File: src/rtl/lc4_branch_resolve_if.sv
// Instruction-in / branch-result-out bus for the LC4 branch resolver.
interface lc4_branch_resolve_if;
    localparam int unsigned WORD_W = 16;
    localparam int unsigned IMM_W  = 9;
    localparam int unsigned COND_W = 3;

    logic                in_valid;
    logic                is_branch;
    logic [COND_W-1:0]   br_cond;
    logic [IMM_W-1:0]    imm9;
    logic [WORD_W-1:0]   pc;
    logic                nzp_we;
    logic [WORD_W-1:0]   wdata;

    logic                out_valid;
    logic                taken;
    logic [WORD_W-1:0]   next_pc;

    modport master (
        output in_valid, is_branch, br_cond, imm9, pc, nzp_we, wdata,
        input  out_valid, taken, next_pc
    );

    modport slave (
        input  in_valid, is_branch, br_cond, imm9, pc, nzp_we, wdata,
        output out_valid, taken, next_pc
    );
endinterface

File: src/rtl/lc4_branch_resolve.sv
// LC4 branch resolution: NZP register, taken decision, next-PC and branch statistics.
// All state advances only on gwe-qualified rising edges; rst is async active-low.
module lc4_branch_resolve (
    input  logic                  clk,
    input  logic                  rst,
    input  logic                  gwe,
    lc4_branch_resolve_if.slave   bus,
    output logic [2:0]            nzp,
    output logic [15:0]           br_cnt,
    output logic [15:0]           taken_cnt
);
    localparam int unsigned WORD_W = 16;
    localparam int unsigned IMM_W  = 9;
    localparam int unsigned NZP_W  = 3;

    logic [NZP_W-1:0]  nzp_q;
    logic              out_valid_q;
    logic              taken_q;
    logic [WORD_W-1:0] next_pc_q;
    logic [WORD_W-1:0] br_cnt_q;
    logic [WORD_W-1:0] taken_cnt_q;

    logic              upd_c;
    logic              cond_c;
    logic [NZP_W-1:0]  nzp_new_c;
    logic [WORD_W-1:0] fall_c;
    logic [WORD_W-1:0] target_c;
    logic [WORD_W-1:0] imm_sext_c;

    // Decision logic: evaluated against the NZP value held before the edge.
    always_comb begin
        upd_c      = gwe & bus.in_valid;
        cond_c     = bus.is_branch & (|(bus.br_cond & nzp_q));
        imm_sext_c = {{(WORD_W-IMM_W){bus.imm9[IMM_W-1]}}, bus.imm9};
        fall_c     = bus.pc + WORD_W'(1);
        target_c   = fall_c + imm_sext_c;
        if (bus.wdata[WORD_W-1]) begin
            nzp_new_c = 3'b100;
        end else if (bus.wdata == '0) begin
            nzp_new_c = 3'b010;
        end else begin
            nzp_new_c = 3'b001;
        end
    end

    // Result pipeline and NZP register.
    always_ff @(posedge clk or negedge rst) begin
        if (!rst) begin
            nzp_q       <= 3'b010;
            out_valid_q <= 1'b0;
            taken_q     <= 1'b0;
            next_pc_q   <= '0;
        end else if (gwe) begin
            if (bus.in_valid) begin
                out_valid_q <= 1'b1;
                taken_q     <= cond_c;
                next_pc_q   <= cond_c ? target_c : fall_c;
                if (bus.nzp_we) begin
                    nzp_q <= nzp_new_c;
                end
            end else begin
                out_valid_q <= 1'b0;
                taken_q     <= 1'b0;
            end
        end
    end

    // Saturating branch statistics.
    always_ff @(posedge clk or negedge rst) begin
        if (!rst) begin
            br_cnt_q    <= '0;
            taken_cnt_q <= '0;
        end else if (upd_c && bus.is_branch) begin
            if (br_cnt_q != '1) begin
                br_cnt_q <= br_cnt_q + WORD_W'(1);
            end
            if (cond_c && (taken_cnt_q != '1)) begin
                taken_cnt_q <= taken_cnt_q + WORD_W'(1);
            end
        end
    end

    assign bus.out_valid = out_valid_q;
    assign bus.taken     = taken_q;
    assign bus.next_pc   = next_pc_q;
    assign nzp           = nzp_q;
    assign br_cnt        = br_cnt_q;
    assign taken_cnt     = taken_cnt_q;
endmodule

File: src/flat_wrapper.sv
// flat-port wrapper written by rule: the top's interface ports become plain ports
module lc4_branch_resolve_flat 
  (clk, rst, gwe, nzp, br_cnt, taken_cnt, bus_in_valid, bus_is_branch, bus_br_cond, bus_imm9, bus_pc, bus_nzp_we, bus_wdata, bus_out_valid, bus_taken, bus_next_pc);
  lc4_branch_resolve_if bus_i ();
  input  logic clk;
  input  logic rst;
  input  logic gwe;
  output logic [2:0] nzp;
  output logic [15:0] br_cnt;
  output logic [15:0] taken_cnt;
  input wire logic [$bits(bus_i.in_valid)-1:0] bus_in_valid;
  input wire logic [$bits(bus_i.is_branch)-1:0] bus_is_branch;
  input wire logic [$bits(bus_i.br_cond)-1:0] bus_br_cond;
  input wire logic [$bits(bus_i.imm9)-1:0] bus_imm9;
  input wire logic [$bits(bus_i.pc)-1:0] bus_pc;
  input wire logic [$bits(bus_i.nzp_we)-1:0] bus_nzp_we;
  input wire logic [$bits(bus_i.wdata)-1:0] bus_wdata;
  output wire logic [$bits(bus_i.out_valid)-1:0] bus_out_valid;
  output wire logic [$bits(bus_i.taken)-1:0] bus_taken;
  output wire logic [$bits(bus_i.next_pc)-1:0] bus_next_pc;
  assign bus_i.in_valid = bus_in_valid;
  assign bus_i.is_branch = bus_is_branch;
  assign bus_i.br_cond = bus_br_cond;
  assign bus_i.imm9 = bus_imm9;
  assign bus_i.pc = bus_pc;
  assign bus_i.nzp_we = bus_nzp_we;
  assign bus_i.wdata = bus_wdata;
  assign bus_out_valid = bus_i.out_valid;
  assign bus_taken = bus_i.taken;
  assign bus_next_pc = bus_i.next_pc;
  lc4_branch_resolve u_core (.clk(clk), .rst(rst), .gwe(gwe), .bus(bus_i), .nzp(nzp), .br_cnt(br_cnt), .taken_cnt(taken_cnt));
endmodule
File: config.mk
export PLATFORM = asap7
export DESIGN_NAME = lc4_branch_resolve_flat
export DESIGN_NICKNAME = d
export VERILOG_FILES = /design/src/rtl/lc4_branch_resolve_if.sv /design/src/rtl/lc4_branch_resolve.sv /design/src/flat_wrapper.sv
export SDC_FILE = /design/constraint.sdc
export NUM_CORES = 1
export LEC_CHECK = 0
export ABC_AREA = 1
export BUFFER_PORTS_ARGS = -buffer_cell BUFx2_ASAP7_75t_R
export CORE_MARGIN = 2
export CORE_UTILIZATION = 51
export CORNER = BC
export CTS_CLUSTER_DIAMETER = 8
export DETAILED_ROUTE_END_ITERATION = 8
export MAX_ROUTING_LAYER = M5
export PLACE_DENSITY = 0.86
export SYNTH_ARGS = -nofsm -noshare
export SYNTH_HDL_FRONTEND = slang
export SYNTH_SLANG_ARGS = --single-unit
File: constraint.sdc
# times in ps, capacitances in fF
create_clock -name clk -period 260 [get_ports clk]
set_input_delay 26 -clock clk [delete_from_list [all_inputs] [get_ports clk]]
set_output_delay 26 -clock clk [all_outputs]
set_load 10 [all_outputs]
==> summary.md, run 1 <==
| Metric | Value |
|---|---|
| Status | `finished with violations` |
| Failing checks | `negative hold slack` |
| Gr usage total | `0.0912` |
| Crit. End Element | `register` |
| Die ar. | `229 um2` |
| Hold depth | `3` |
| Syn_area_per_cell | `0.124 um2` |
| Fin nets | `775` |
| CTS tree | `done` |
| Worst VDD drop | `15.0 mV` |
| CORE AREA | `120 um2` |
| Worst Path Arrival | `289 ps` |
| DR WL/cell | `1.63 um` |
| DRC violations left | `0` |
| Wire length of the first global-routing pass | `2160 um` |
| Pin count of the biggest net entering global routing | `30` |
| Critical path class | `register to register` |
| Vias | `4,829` |
| H-tree levels | `2` |
| Post-synth top area share | `0.318` |
| Tmin final | `256 ps` |
| Top Ports | `103` |
| Worst path cell trace | `NOR2x1 > AND3x4 > AND3x4 > AND2x2 > AND3x4 > NAND2x2 > NOR2x2 > AOI21x1 > BUFx6f > AND2x4 > XOR2x2` |
| Detailed Route Iter0 Violations | `107` |
| Leading area contributor after synthesis | `DFFASRHQNx1` |
| Async SR Flop Fraction | `1.00` |
| Finished Layout Cells | `803` |
| Reg2reg setup slack | `4 ps` |
| CTS clk-pin slew, worst paths | `22 ps` |
| Synthesized instance count | `511` |
| Ranking of synthesized cells by area | `DFFASRHQNx1 32%, XOR2x2 8.4%, INVx1 7.7%, AOI21x1 7.0%, NAND2x1 6.5%` |
| F_max | `3910 MHz` |
| Root Buffer | `BUFx4` |
| Hold Path End | `u_core.bus.taken` |
| Most frequent cells after synthesis | `111 x INVx1, 53 x DFFASRHQNx1, 47 x NAND2x1, 41 x NOR2x1, 38 x AOI21x1` |
| Die Width | `15.1 um` |
| HP Class | `input port to register` |
| Worst setup path start | `u_core.taken_cnt[1]` |
| Hpwl dp | `1170 um` |
| Number of port buffers | `102` |
| Reg2reg path depth | `11` |
| Worst r2r src | `u_core.taken_cnt[1]` |
| Power Density | `14,200 mW/mm2` |
| CTS max path bufs | `2` |
| Period utilization | `0.984` |
| Critical path's largest stage delay | `48 ps` |
| Area delta synth->final | `28.7%` |
| Worst slew pin tran | `99.5 ps` |
| Clk_skew | `3.58 ps` |
| Fraction of layout cells with a size suffix above 1 | `0.389` |
| RePlAce Congestion | `0.610` |
| Post-Layout Inst Area | `81.2 um2` |
| Crit start category | `register` |
| Top-count cell post-synth | `INVx1` |
| Hold Vio Cnt, Final | `2` |
| Rel. slew slack | `0.689` |
| Placed cells | `790` |
| Placed cell area | `79.7 um2` |
| CP max FO | `7` |
| Final setup violation count | `0` |
| Post-Route WL | `1310 um` |
| Distinct cells, synth | `33` |
| Grt ovf | `0` |
| Slew Viols, Final | `0` |
| Worst hold margin | `-0.837 ps` |
| R2R Path End | `u_core.taken_cnt[7]` |
| Antenna diode count | `0` |
| Num rows | `40` |
| Starting Density | `0.528` |
| DRT Pass-1 Iters | `3` |
| Total CTS buffers | `5` |
| Primary flip-flop cell chosen by synthesis mapping | `DFFASRHQNx1` |
| Seq cells post-synth | `53` |
| Vias in the first global route | `4,772` |
| Clk sink count | `53` |
| Ys Warns | `1` |
| Slowest stage cell, crit path | `DFFASRHQNx1` |
| Sequential fraction of the synthesis area | `0.318` |
| MaxCap Viol Count | `0` |
| Count of filler cells inserted in the layout | `630` |
| Die Ht | `15.1 um` |
| Post-route antenna net violation count | `0` |
| Leakage | `0.0470 uW` |
| Hold path startpoint | `gwe` |
| Worst-Skew Late Latency | `44 ps` |
| Cell Area, Synth | `63.1 um2` |
| CP required | `293 ps` |
| Vias per Instance | `6.01` |
| Critical path's most frequent cell | `AND3x4` |
## stage by stage
stage                      util  setup TNS [ps]  total power (uW)  hold slack [ps]  setup slack, ps
after floorplan               -           -50.7               839            0.208            -14.1
after global placement    0.667           -7.98               980             39.2            -4.36
after detailed placement  0.667           -35.1               988             39.1            -6.53
after CTS                 0.676               0              1150            0.329            0.189
after global routing      0.679           -8.07              1190            0.237            -3.66
final                     0.679               0              1150           -0.837             4.04
## final cells by class
class	instances	area, um2	share of cell area
clock buffers	7	0.758	0.00933
inverters	117	5.34	0.0657
multi-input cells	332	37.7	0.464
flip-flops and latches	53	20.1	0.247
well taps	80	2.33	0.0287
tie cells	53	2.32	0.0285
repair buffers	161	12.7	0.156
## cell usage in the layout, fill, tap and decap left out, types with 2 or more instances in the layout
| cell | instances |
|---|---|
| OR4x1 | 5 |
| BUFx6f | 2 |
| NOR2x2 | 7 |
| NOR2x1 | 40 |
| OAI22x1 | 4 |
| NAND3x1 | 11 |
| DFFASRHQNx1 | 53 |
| FAx1 | 2 |
| AOI21x1 | 38 |
| AOI22x1 | 2 |
| AND3x1 | 15 |
| OR2x2 | 3 |
| TIEHIx1 | 53 |
| OAI21x1 | 27 |
| BUFx4 | 5 |
| AO22x1 | 7 |
| XNOR2x2 | 2 |
| INVx1 | 103 |
| BUFx2 | 104 |
| NAND2x2 | 13 |
| NOR3x1 | 3 |
| INVx2 | 13 |
| AND3x4 | 3 |
| AND2x2 | 18 |
| OA21x2 | 16 |
| AO21x1 | 31 |
| XOR2x2 | 33 |
| BUFx3 | 56 |
| NAND2x1 | 45 |
## per-layer routing
layer | up-vias | track usage | wire length, um | share of wire
M7 | - | - | 0 | 0
M2 | 2573 | 0.147 | 462 | 0.35
M5 | 0 | 0.0309 | 105 | 0.080
M4 | 68 | 0.0187 | 105 | 0.080
M1 | 1958 | - | - | -
M3 | 230 | 0.144 | 637 | 0.49
M6 | 0 | - | 0 | 0
## logic make-up (layout without fill, tap and decap cells)
| group | count (synthesis) | count (layout) | synth area share |
|---|---|---|---|
| AND/OR/NAND/NOR | 167 | 167 | 0.268 |
| adder cells (fa/ha/maj) | 3 | 3 | 0.00855 |
| AO/OA/AOI/OAI | 126 | 126 | 0.219 |
| flip-flops | 53 | 53 | 0.318 |
| other | 1 | 53 | 0.000693 |
| buffers and inverters | 125 | 285 | 0.0933 |
| XOR/XNOR | 36 | 36 | 0.0917 |
## sequential cells by signal, indices dropped and copies added (netlist names)
register              count
u_core.nzp                3
u_core.bus.out_valid      1
u_core.taken_cnt         16
u_core.br_cnt            16
u_core.bus.taken          1
u_core.bus.next_pc       16
## worst max-delay path, delay by kind of cell (launching register included)
kind	cells	cell delay [ps]
flip-flops	1	48
buffers and inverters	1	20
XOR/XNOR	1	23
AND/OR/NAND/NOR	8	135
AO/OA/AOI/OAI	1	18
## power by group
| part | internal (uW) | switching, uW | leakage (uW) | total [uW] |
|---|---|---|---|---|
| registers | 319 | 32.8 | 0.00619 | 352 |
| clock network | 68.7 | 89.9 | 0.000576 | 159 |
| logic | 235 | 406 | 0.0402 | 641 |
| total | 623 | 529 | 0.0470 | 1150 |
## what timing repair did
action | CTS | global route
setup buffers | 3 | 2
hold endpoints to repair | 27 | 0
endpoints found under the setup margin | 3 | 11
resized for setup | 1 | 3
pin swaps | 1 | 5
hold buffers | 1 | 0
## how the worst max path moves through the flow
stage / end / depth (start not counted)
after global placement: u_core.bus.next_pc[12] / 16
after floorplan: u_core.taken_cnt[5] / 11
after CTS: u_core.taken_cnt[5] / 11
after detailed placement: u_core.bus.next_pc[12] / 16
final: u_core.taken_cnt[7] / 11
after global routing: u_core.taken_cnt[5] / 11
(Power assumes the default switching activity.)
==> inputs of run 2 (changes only) <==
--- a/config.mk
+++ b/config.mk
@@ -8,12 +8,12 @@
 export ABC_AREA = 1
 export BUFFER_PORTS_ARGS = -buffer_cell BUFx2_ASAP7_75t_R
 export CORE_MARGIN = 2
-export CORE_UTILIZATION = 51
+export CORE_UTILIZATION = 45
 export CORNER = BC
 export CTS_CLUSTER_DIAMETER = 8
 export DETAILED_ROUTE_END_ITERATION = 8
 export MAX_ROUTING_LAYER = M5
-export PLACE_DENSITY = 0.86
+export PLACE_DENSITY = 0.76
 export SYNTH_ARGS = -nofsm -noshare
 export SYNTH_HDL_FRONTEND = slang
 export SYNTH_SLANG_ARGS = --single-unit
==> constraint.sdc (replaced) <==
# times in ps, capacitances in fF
create_clock -name clk -period 290 [get_ports clk]
set_input_delay 29 -clock clk [delete_from_list [all_inputs] [get_ports clk]]
set_output_delay 29 -clock clk [all_outputs]
set_load 10 [all_outputs]
==> summary.md, run 2 (synthesis gave the netlist of run 1 again) <==
| Metric | Value |
|---|---|
| Status | `finished with violations (unchanged)` |
| Failing checks | `negative hold slack (unchanged)` |
| Critical path's largest stage delay | `47 ps (was 48 ps)` |
| Fin nets | `730 (was 775)` |
| Seq pwr share | `0.314 (was 0.306)` |
| CTS resizes | `0 (was 1)` |
| DRT Pass-1 Iters | `2 (was 3)` |
| Post-CTS Setup Bufs | `0 (was 3)` |
| Wire length of the first global-routing pass | `2020 um (was 2160 um)` |
| Number of port buffers | `102 (unchanged)` |
| CP max FO | `6 (was 7)` |
| Area delta synth->final | `21.7% (was 28.7%)` |
| Setup ws final | `16.3 ps (was 4.04 ps)` |
| Comb pwr share | `0.539 (was 0.557)` |
| Clk sink count | `53 (unchanged)` |
| Power Density | `13,100 mW/mm2 (was 14,200 mW/mm2)` |
| Worst VDD drop | `4.74 mV (was 15.0 mV)` |
| Worst-Skew Late Latency | `44 ps (about the same)` |
| Rel. slew slack | `0.571 (was 0.689)` |
| CORE AREA | `137 um2 (was 120 um2)` |
| Grt ovf | `0 (unchanged)` |
| CTS max path bufs | `2 (unchanged)` |
| Worst hold margin | `-0.514 ps (was -0.837 ps)` |
| Post-Layout Inst Area | `76.8 um2 (was 81.2 um2)` |
| Reg2reg path depth | `11 (unchanged)` |
| H-tree levels | `2 (unchanged)` |
| Leakage | `0.0425 uW (was 0.0470 uW)` |
| Total CTS buffers | `5 (unchanged)` |
| HP Class | `input port to async pin (was input port to register)` |
| Fraction of layout cells with a size suffix above 1 | `0.331 (was 0.389)` |
| Root Buffer | `BUFx4 (unchanged)` |
| Share of power burned in the clock network | `0.147 (was 0.138)` |
| Period utilization | `0.944 (was 0.984)` |
| Placed cell area | `75.6 um2 (was 79.7 um2)` |
| Vias per Instance | `5.97 (was 6.01)` |
| Crit. End Element | `register (unchanged)` |
| Setup TNS | `0 ps (unchanged)` |
| Final setup violation count | `0 (unchanged)` |
| Vias in the first global route | `4,363 (was 4,772)` |
| Post-route antenna net violation count | `0 (unchanged)` |
| MaxCap Viol Count | `0 (unchanged)` |
| Count of filler cells inserted in the layout | `757 (was 630)` |
| RePlAce Congestion | `0.598 (was 0.610)` |
| Int Pwr | `535 uW (was 623 uW)` |
| Gr usage total | `0.0796 (was 0.0912)` |
| CTS clk-pin slew, worst paths | `22 ps (about the same)` |
| Die ar. | `251 um2 (was 229 um2)` |
| DRC violations left | `0 (unchanged)` |
| F_max | `3650 MHz (was 3910 MHz)` |
| Post-Route WL | `1270 um (was 1310 um)` |
| Leading cell types in the layout, fill and taps excluded | `109 x INVx1, 103 x BUFx2, 53 x DFFASRHQNx1, 53 x TIEHIx1, 47 x NAND2x1 (was 104 x BUFx2, 103 x INVx1, 56 x BUFx3)` |
| Antenna diode count | `0 (unchanged)` |
| Most common cell after layout, fill and taps aside | `INVx1 (was BUFx2)` |
| Die Width | `15.8 um (was 15.1 um)` |
| Detailed Route Iter0 Violations | `56 (was 107)` |
| NetSw | `468 uW (was 529 uW)` |
| Worst slack at placement | `5.05 ps (was -6.53 ps)` |
| Starting Density | `0.462 (was 0.528)` |
| CTS Hold Bufs | `0 (was 1)` |
| Net Sw Frac | `0.467 (was 0.459)` |
| RSZ-0062 raised after global routing | `no` |
| Critical path class | `register to register (unchanged)` |
| CTS tree | `done (unchanged)` |
| Tmin final | `274 ps (was 256 ps)` |
| Vias | `4,568 (was 4,829)` |
| Die Ht | `15.8 um (was 15.1 um)` |
| CP required | `322 ps (was 293 ps)` |
| Worst slew pin tran | `137 ps (was 99.5 ps)` |
| Hold Vio Cnt, Final | `1 (was 2)` |
| Slew Viols, Final | `0 (unchanged)` |
| Worst Path Arrival | `305 ps (was 289 ps)` |
| Critical path's most frequent cell | `AND3x1 (was AND3x4)` |
| Top Ports | `103 (unchanged)` |
| Slowest stage cell, crit path | `DFFASRHQNx1 (unchanged)` |
| Reg2reg setup slack | `16 ps (was 4 ps)` |
| Num rows | `43 (was 40)` |
| Hpwl dp | `1120 um (was 1170 um)` |
| Clk_skew | `2.97 ps (was 3.58 ps)` |
| Crit start category | `register (unchanged)` |
| Worst path cell trace | `NOR2x1 > AND3x1 > AND3x1 > AND2x2 > AND3x1 > NAND2x1 > NOR2x1 > AOI21x1 > BUFx6f > AND2x2 > XOR2x2 (was NOR2x1 > AND3x4 > AND3x4 > AND2x2 > AND3x4 > NAND2x2 > NOR2x2 > AOI21x1 > BUFx6f > AND2x4 > XOR2x2)` |
| DR WL/cell | `1.65 um (was 1.63 um)` |
| Pin count of the biggest net entering global routing | `40 (was 30)` |
run 2: cell types whose count changed in the layout (fill, tap and decap cells not counted), moves of 2 or more:
cell     previous run  this run
AND3x1             15        18
AND3x4              3         0
BUFx3              56        13
INVx1             103       109
INVx2              13         7
NAND2x1            45        47
NAND2x2            13        11
run 2: worst max-delay path, delay by kind of cell, from the launching register on:
| kind | cells | cell delay (ps) |
|---|---|---|
| compound gates | 1 | 18 |
| buf+inv | 1 | 19 |
| flops | 1 | 47 |
| xor+xnor | 1 | 23 |
| simple gates | 8 | 153 |
run 2: path summary, 6_finish.rpt:
path,startpoint,endpoint
worst min register to register,u_core.br_cnt[14],u_core.br_cnt[14]
worst min-delay path,rst,u_core.taken_cnt[8]
min in group clk,gwe,u_core.bus.taken
worst max register to register,u_core.taken_cnt[0],u_core.taken_cnt[7]
max in group asynchronous,rst,u_core.bus.next_pc[10]
worst max-delay path,u_core.taken_cnt[0],u_core.taken_cnt[7]
run 2: metal layers:
| layer | vias up | wire, um | GRT usage |
|---|---|---|---|
| M3 | 199 | 599 | 0.123 |
| M2 | 2429 | 474 | 0.132 |
| M7 | - | 0 | - |
| M1 | 1870 | - | - |
| M4 | 70 | 96 | 0.0162 |
| M5 | 0 | 95 | 0.0261 |
| M6 | 0 | 0 | - |
run 2: power groups by stage:
| stage | clock network, uW | registers, uW | logic [uW] |
|---|---|---|---|
| detailed placement | 0 | 323 | 535 |
| global route | 159 | 318 | 563 |
| global placement | 0 | 322 | 530 |
| floorplan | 0 | 320 | 429 |
| finish | 148 | 315 | 541 |
| CTS | 151 | 316 | 536 |
run 2: cell type report:
cell class                      instances  area (um2)  share of cell area
Clock buffer                            7       0.758             0.00987
Clock inverter                          1      0.0729            0.000949
Inverter                              117        5.25              0.0683
Multi-Input combinational cell        332        37.1               0.483
Sequential cell                        53        20.1               0.262
Tap cell                               86        2.51              0.0326
Tie cell                               53        2.32              0.0302
Timing Repair Buffer                  116        8.72               0.113
run 2: stage by stage:
step,util,cells,power (uW)
after floorplan,-,563,750
after global placement,0.553,753,852
after detailed placement,0.553,753,858
after CTS,0.559,761,1000
after global routing,0.562,765,1040
final,0.562,765,1000
==> inputs of run 3 (changes only) <==
--- a/config.mk
+++ b/config.mk
@@ -7,7 +7,7 @@
 export LEC_CHECK = 0
 export ABC_AREA = 1
 export BUFFER_PORTS_ARGS = -buffer_cell BUFx2_ASAP7_75t_R
-export CORE_MARGIN = 2
+export CORE_MARGIN = 1.5
 export CORE_UTILIZATION = 45
 export CORNER = BC
 export CTS_CLUSTER_DIAMETER = 8
==> summary.md, run 3 (synthesis gave the netlist of run 1 again) <==
| Metric | Value |
|---|---|
| Power Density | `13,000 mW/mm2 (was 13,100 mW/mm2)` |
| Pin count of the biggest net entering global routing | `43 (was 40)` |
| Antenna diode count | `0 (unchanged)` |
| Clk_skew | `2.62 ps (was 2.97 ps)` |
| CTS clk-pin slew, worst paths | `21 ps (was 22 ps)` |
| Clk sink count | `53 (unchanged)` |
| Top Ports | `103 (unchanged)` |
| Most common cell after layout, fill and taps aside | `INVx1 (unchanged)` |
| Area delta synth->final | `21.5% (was 21.7%)` |
| Grt M2 use | `0.152 (was 0.132)` |
| Post-Route WL | `1210 um (was 1270 um)` |
| H-tree levels | `2 (unchanged)` |
| Worst path cell trace | `NOR2x1 > AND3x1 > AND3x1 > AND2x2 > AND3x1 > NAND2x1 > NOR2x1 > AOI21x1 > BUFx3 > NAND3x1 > XOR2x2 (was NOR2x1 > AND3x1 > AND3x1 > AND2x2 > AND3x1 > NAND2x1 > NOR2x1 > AOI21x1 > BUFx6f > AND2x2 > XOR2x2)` |
| Seq pwr share | `0.316 (was 0.314)` |
| Die ar. | `220 um2 (was 251 um2)` |
| Comb pwr share | `0.534 (was 0.539)` |
| Grt ovf | `0 (unchanged)` |
| Grt M4 use | `0.0154 (was 0.0162)` |
| Final setup violation count | `0 (unchanged)` |
| Setup TNS | `0 ps (unchanged)` |
| Placed cells | `753 (unchanged)` |
| Finished Layout Cells | `764 (was 765)` |
| Status | `finished clean (was finished with violations)` |
| NetSw | `467 uW (was 468 uW)` |
| Setup ws final | `8.64 ps (was 16.3 ps)` |
| Leading cell types in the layout, fill and taps excluded | `109 x INVx1, 103 x BUFx2, 53 x DFFASRHQNx1, 53 x TIEHIx1, 47 x NAND2x1 (unchanged)` |
| Count of filler cells inserted in the layout | `775 (was 757)` |
| CP delay by family, top | `simple AND/OR/NAND/NOR gates (unchanged)` |
| HP Class | `input port to register (was input port to async pin)` |
| Starting Density | `0.460 (was 0.462)` |
| Post-route antenna net violation count | `0 (unchanged)` |
| Critical path class | `register to register (unchanged)` |
| Vias per Instance | `5.97 (about the same)` |
| Net Sw Frac | `0.467 (about the same)` |
| Fraction of layout cells with a size suffix above 1 | `0.330 (was 0.331)` |
| M3 global-route usage | `0.136 (was 0.123)` |
| Hold Vio Cnt, Final | `0 (was 1)` |
| Die Width | `14.8 um (was 15.8 um)` |
| Leakage | `0.0424 uW (was 0.0425 uW)` |
| DR WL/cell | `1.59 um (was 1.65 um)` |
| Worst VDD drop | `4.96 mV (was 4.74 mV)` |
| Fin nets | `729 (was 730)` |
| CP required | `323 ps (was 322 ps)` |
| Worst Path Arrival | `314 ps (was 305 ps)` |
| Multi-input logic area | `37.1 um2 (unchanged)` |
| CTS tree | `done (unchanged)` |
| Share of power burned in the clock network | `0.149 (was 0.147)` |
| Gr usage total | `0.0879 (was 0.0796)` |
| Root Buffer | `BUFx4 (unchanged)` |
| Worst slack at placement | `2.68 ps (was 5.05 ps)` |
| Wire length of the first global-routing pass | `2030 um (was 2020 um)` |
| Period utilization | `0.970 (was 0.944)` |
| DRC violations left | `0 (unchanged)` |
| Hpwl dp | `1060 um (was 1120 um)` |
| Vias | `4,562 (was 4,568)` |
| Critical path's largest stage delay | `49 ps (was 47 ps)` |
| Vias in the first global route | `4,454 (was 4,363)` |
| Worst slew pin tran | `142 ps (was 137 ps)` |
| CTS Hold Bufs | `0 (unchanged)` |
| Worst-Skew Late Latency | `44 ps (about the same)` |
| F_max | `3550 MHz (was 3650 MHz)` |
| RePlAce Congestion | `0.580 (was 0.598)` |
| Worst hold margin | `3.49 ps (was -0.514 ps)` |
| MaxCap Viol Count | `0 (unchanged)` |
| Int Pwr | `532 uW (was 535 uW)` |
| Num rows | `43 (unchanged)` |
| Storage cell area | `20.1 um2 (unchanged)` |
| Detailed Route Iter0 Violations | `67 (was 56)` |
| Crit. End Element | `register (unchanged)` |
| Tmin final | `281 ps (was 274 ps)` |
| CTS max path bufs | `2 (unchanged)` |
| Number of port buffers | `102 (unchanged)` |
| Rel. slew slack | `0.556 (was 0.571)` |
| RSZ-0062 raised after global routing | `no (unchanged)` |
| Slew Viols, Final | `0 (unchanged)` |
| Slowest stage cell, crit path | `DFFASRHQNx1 (unchanged)` |
| Total CTS buffers | `5 (unchanged)` |
| Die Ht | `14.8 um (was 15.8 um)` |
| Most Crowded Layer GR | `M2 (unchanged)` |
| CP max FO | `5 (was 6)` |
| CORE AREA | `137 um2 (about the same)` |
| Critical path buffers and inverters | `1 (unchanged)` |
| Critical path's most frequent cell | `AND3x1 (unchanged)` |
| Crit start category | `register (unchanged)` |
| DRT Pass-1 Iters | `3 (was 2)` |
## run 3: changes by cell type in the layout (fill, tap and decap cells not counted), sizes merged
| cell | previous run | this run |
|---|---|---|
| BUF | 123 | 122 |
## run 3: what timing repair did
| action | in CTS | in global routing |
|---|---|---|
| setup buffers | 0 | 3 |
| endpoints found under the setup margin | 0 | 7 |
| gates resized for setup | 0 | 0 |
## run 3: power groups by stage
stage | Sequential [uW] | Clock, uW | Combinational [uW]
finish | 316 | 149 | 534
global route | 318 | 158 | 556
CTS | 316 | 152 | 533
detailed placement | 324 | 0 | 532
global placement | 322 | 0 | 528
floorplan | 320 | 0 | 429
## run 3: metrics by stage
stage	utilization	area [um2]	power (uW)
CTS	0.557	76.4	1000
global route	0.558	76.7	1030
detailed placement	0.550	75.6	855
floorplan	-	65.4	750
finish	0.558	76.7	999
global placement	0.550	75.6	851
## run 3: final timing paths
path / from / endpoint / slack [ps] / depth (start not counted)
setup / recovery: u_core.taken_cnt[1] / u_core.taken_cnt[5] / 9 / 11
hold / removal: gwe / u_core.bus.out_valid / 3 / 3
setup reg to reg: u_core.taken_cnt[1] / u_core.taken_cnt[5] / 9 / 11
hold reg to reg: u_core.br_cnt[14] / u_core.br_cnt[14] / 39 / 1
max in group asynchronous: rst / u_core.br_cnt[15] / 219 / 2
min in group asynchronous: rst / u_core.taken_cnt[8] / 7 / 1
## run 3: cell type report
cell class,count,area share
tap,86,0.0327
clock buffer,7,0.00989
clock inverter,1,0.000951
inverter,117,0.0685
tie,53,0.0302
multi-input combinational,332,0.484
sequential,53,0.262
timing repair buffer,115,0.112
## run 3: routing by layer
layer / up-vias / wire length, um
M3: 202 / 596
M6: 0 / 0
M5: 0 / 67
M1: 1868 / -
M7: - / 0
M4: 63 / 82
M2: 2429 / 468
## run 3: worst min-delay path, cell delays in order
cell and delay, ps:
BUFx2 12, INVx1 6, AO21x1 14
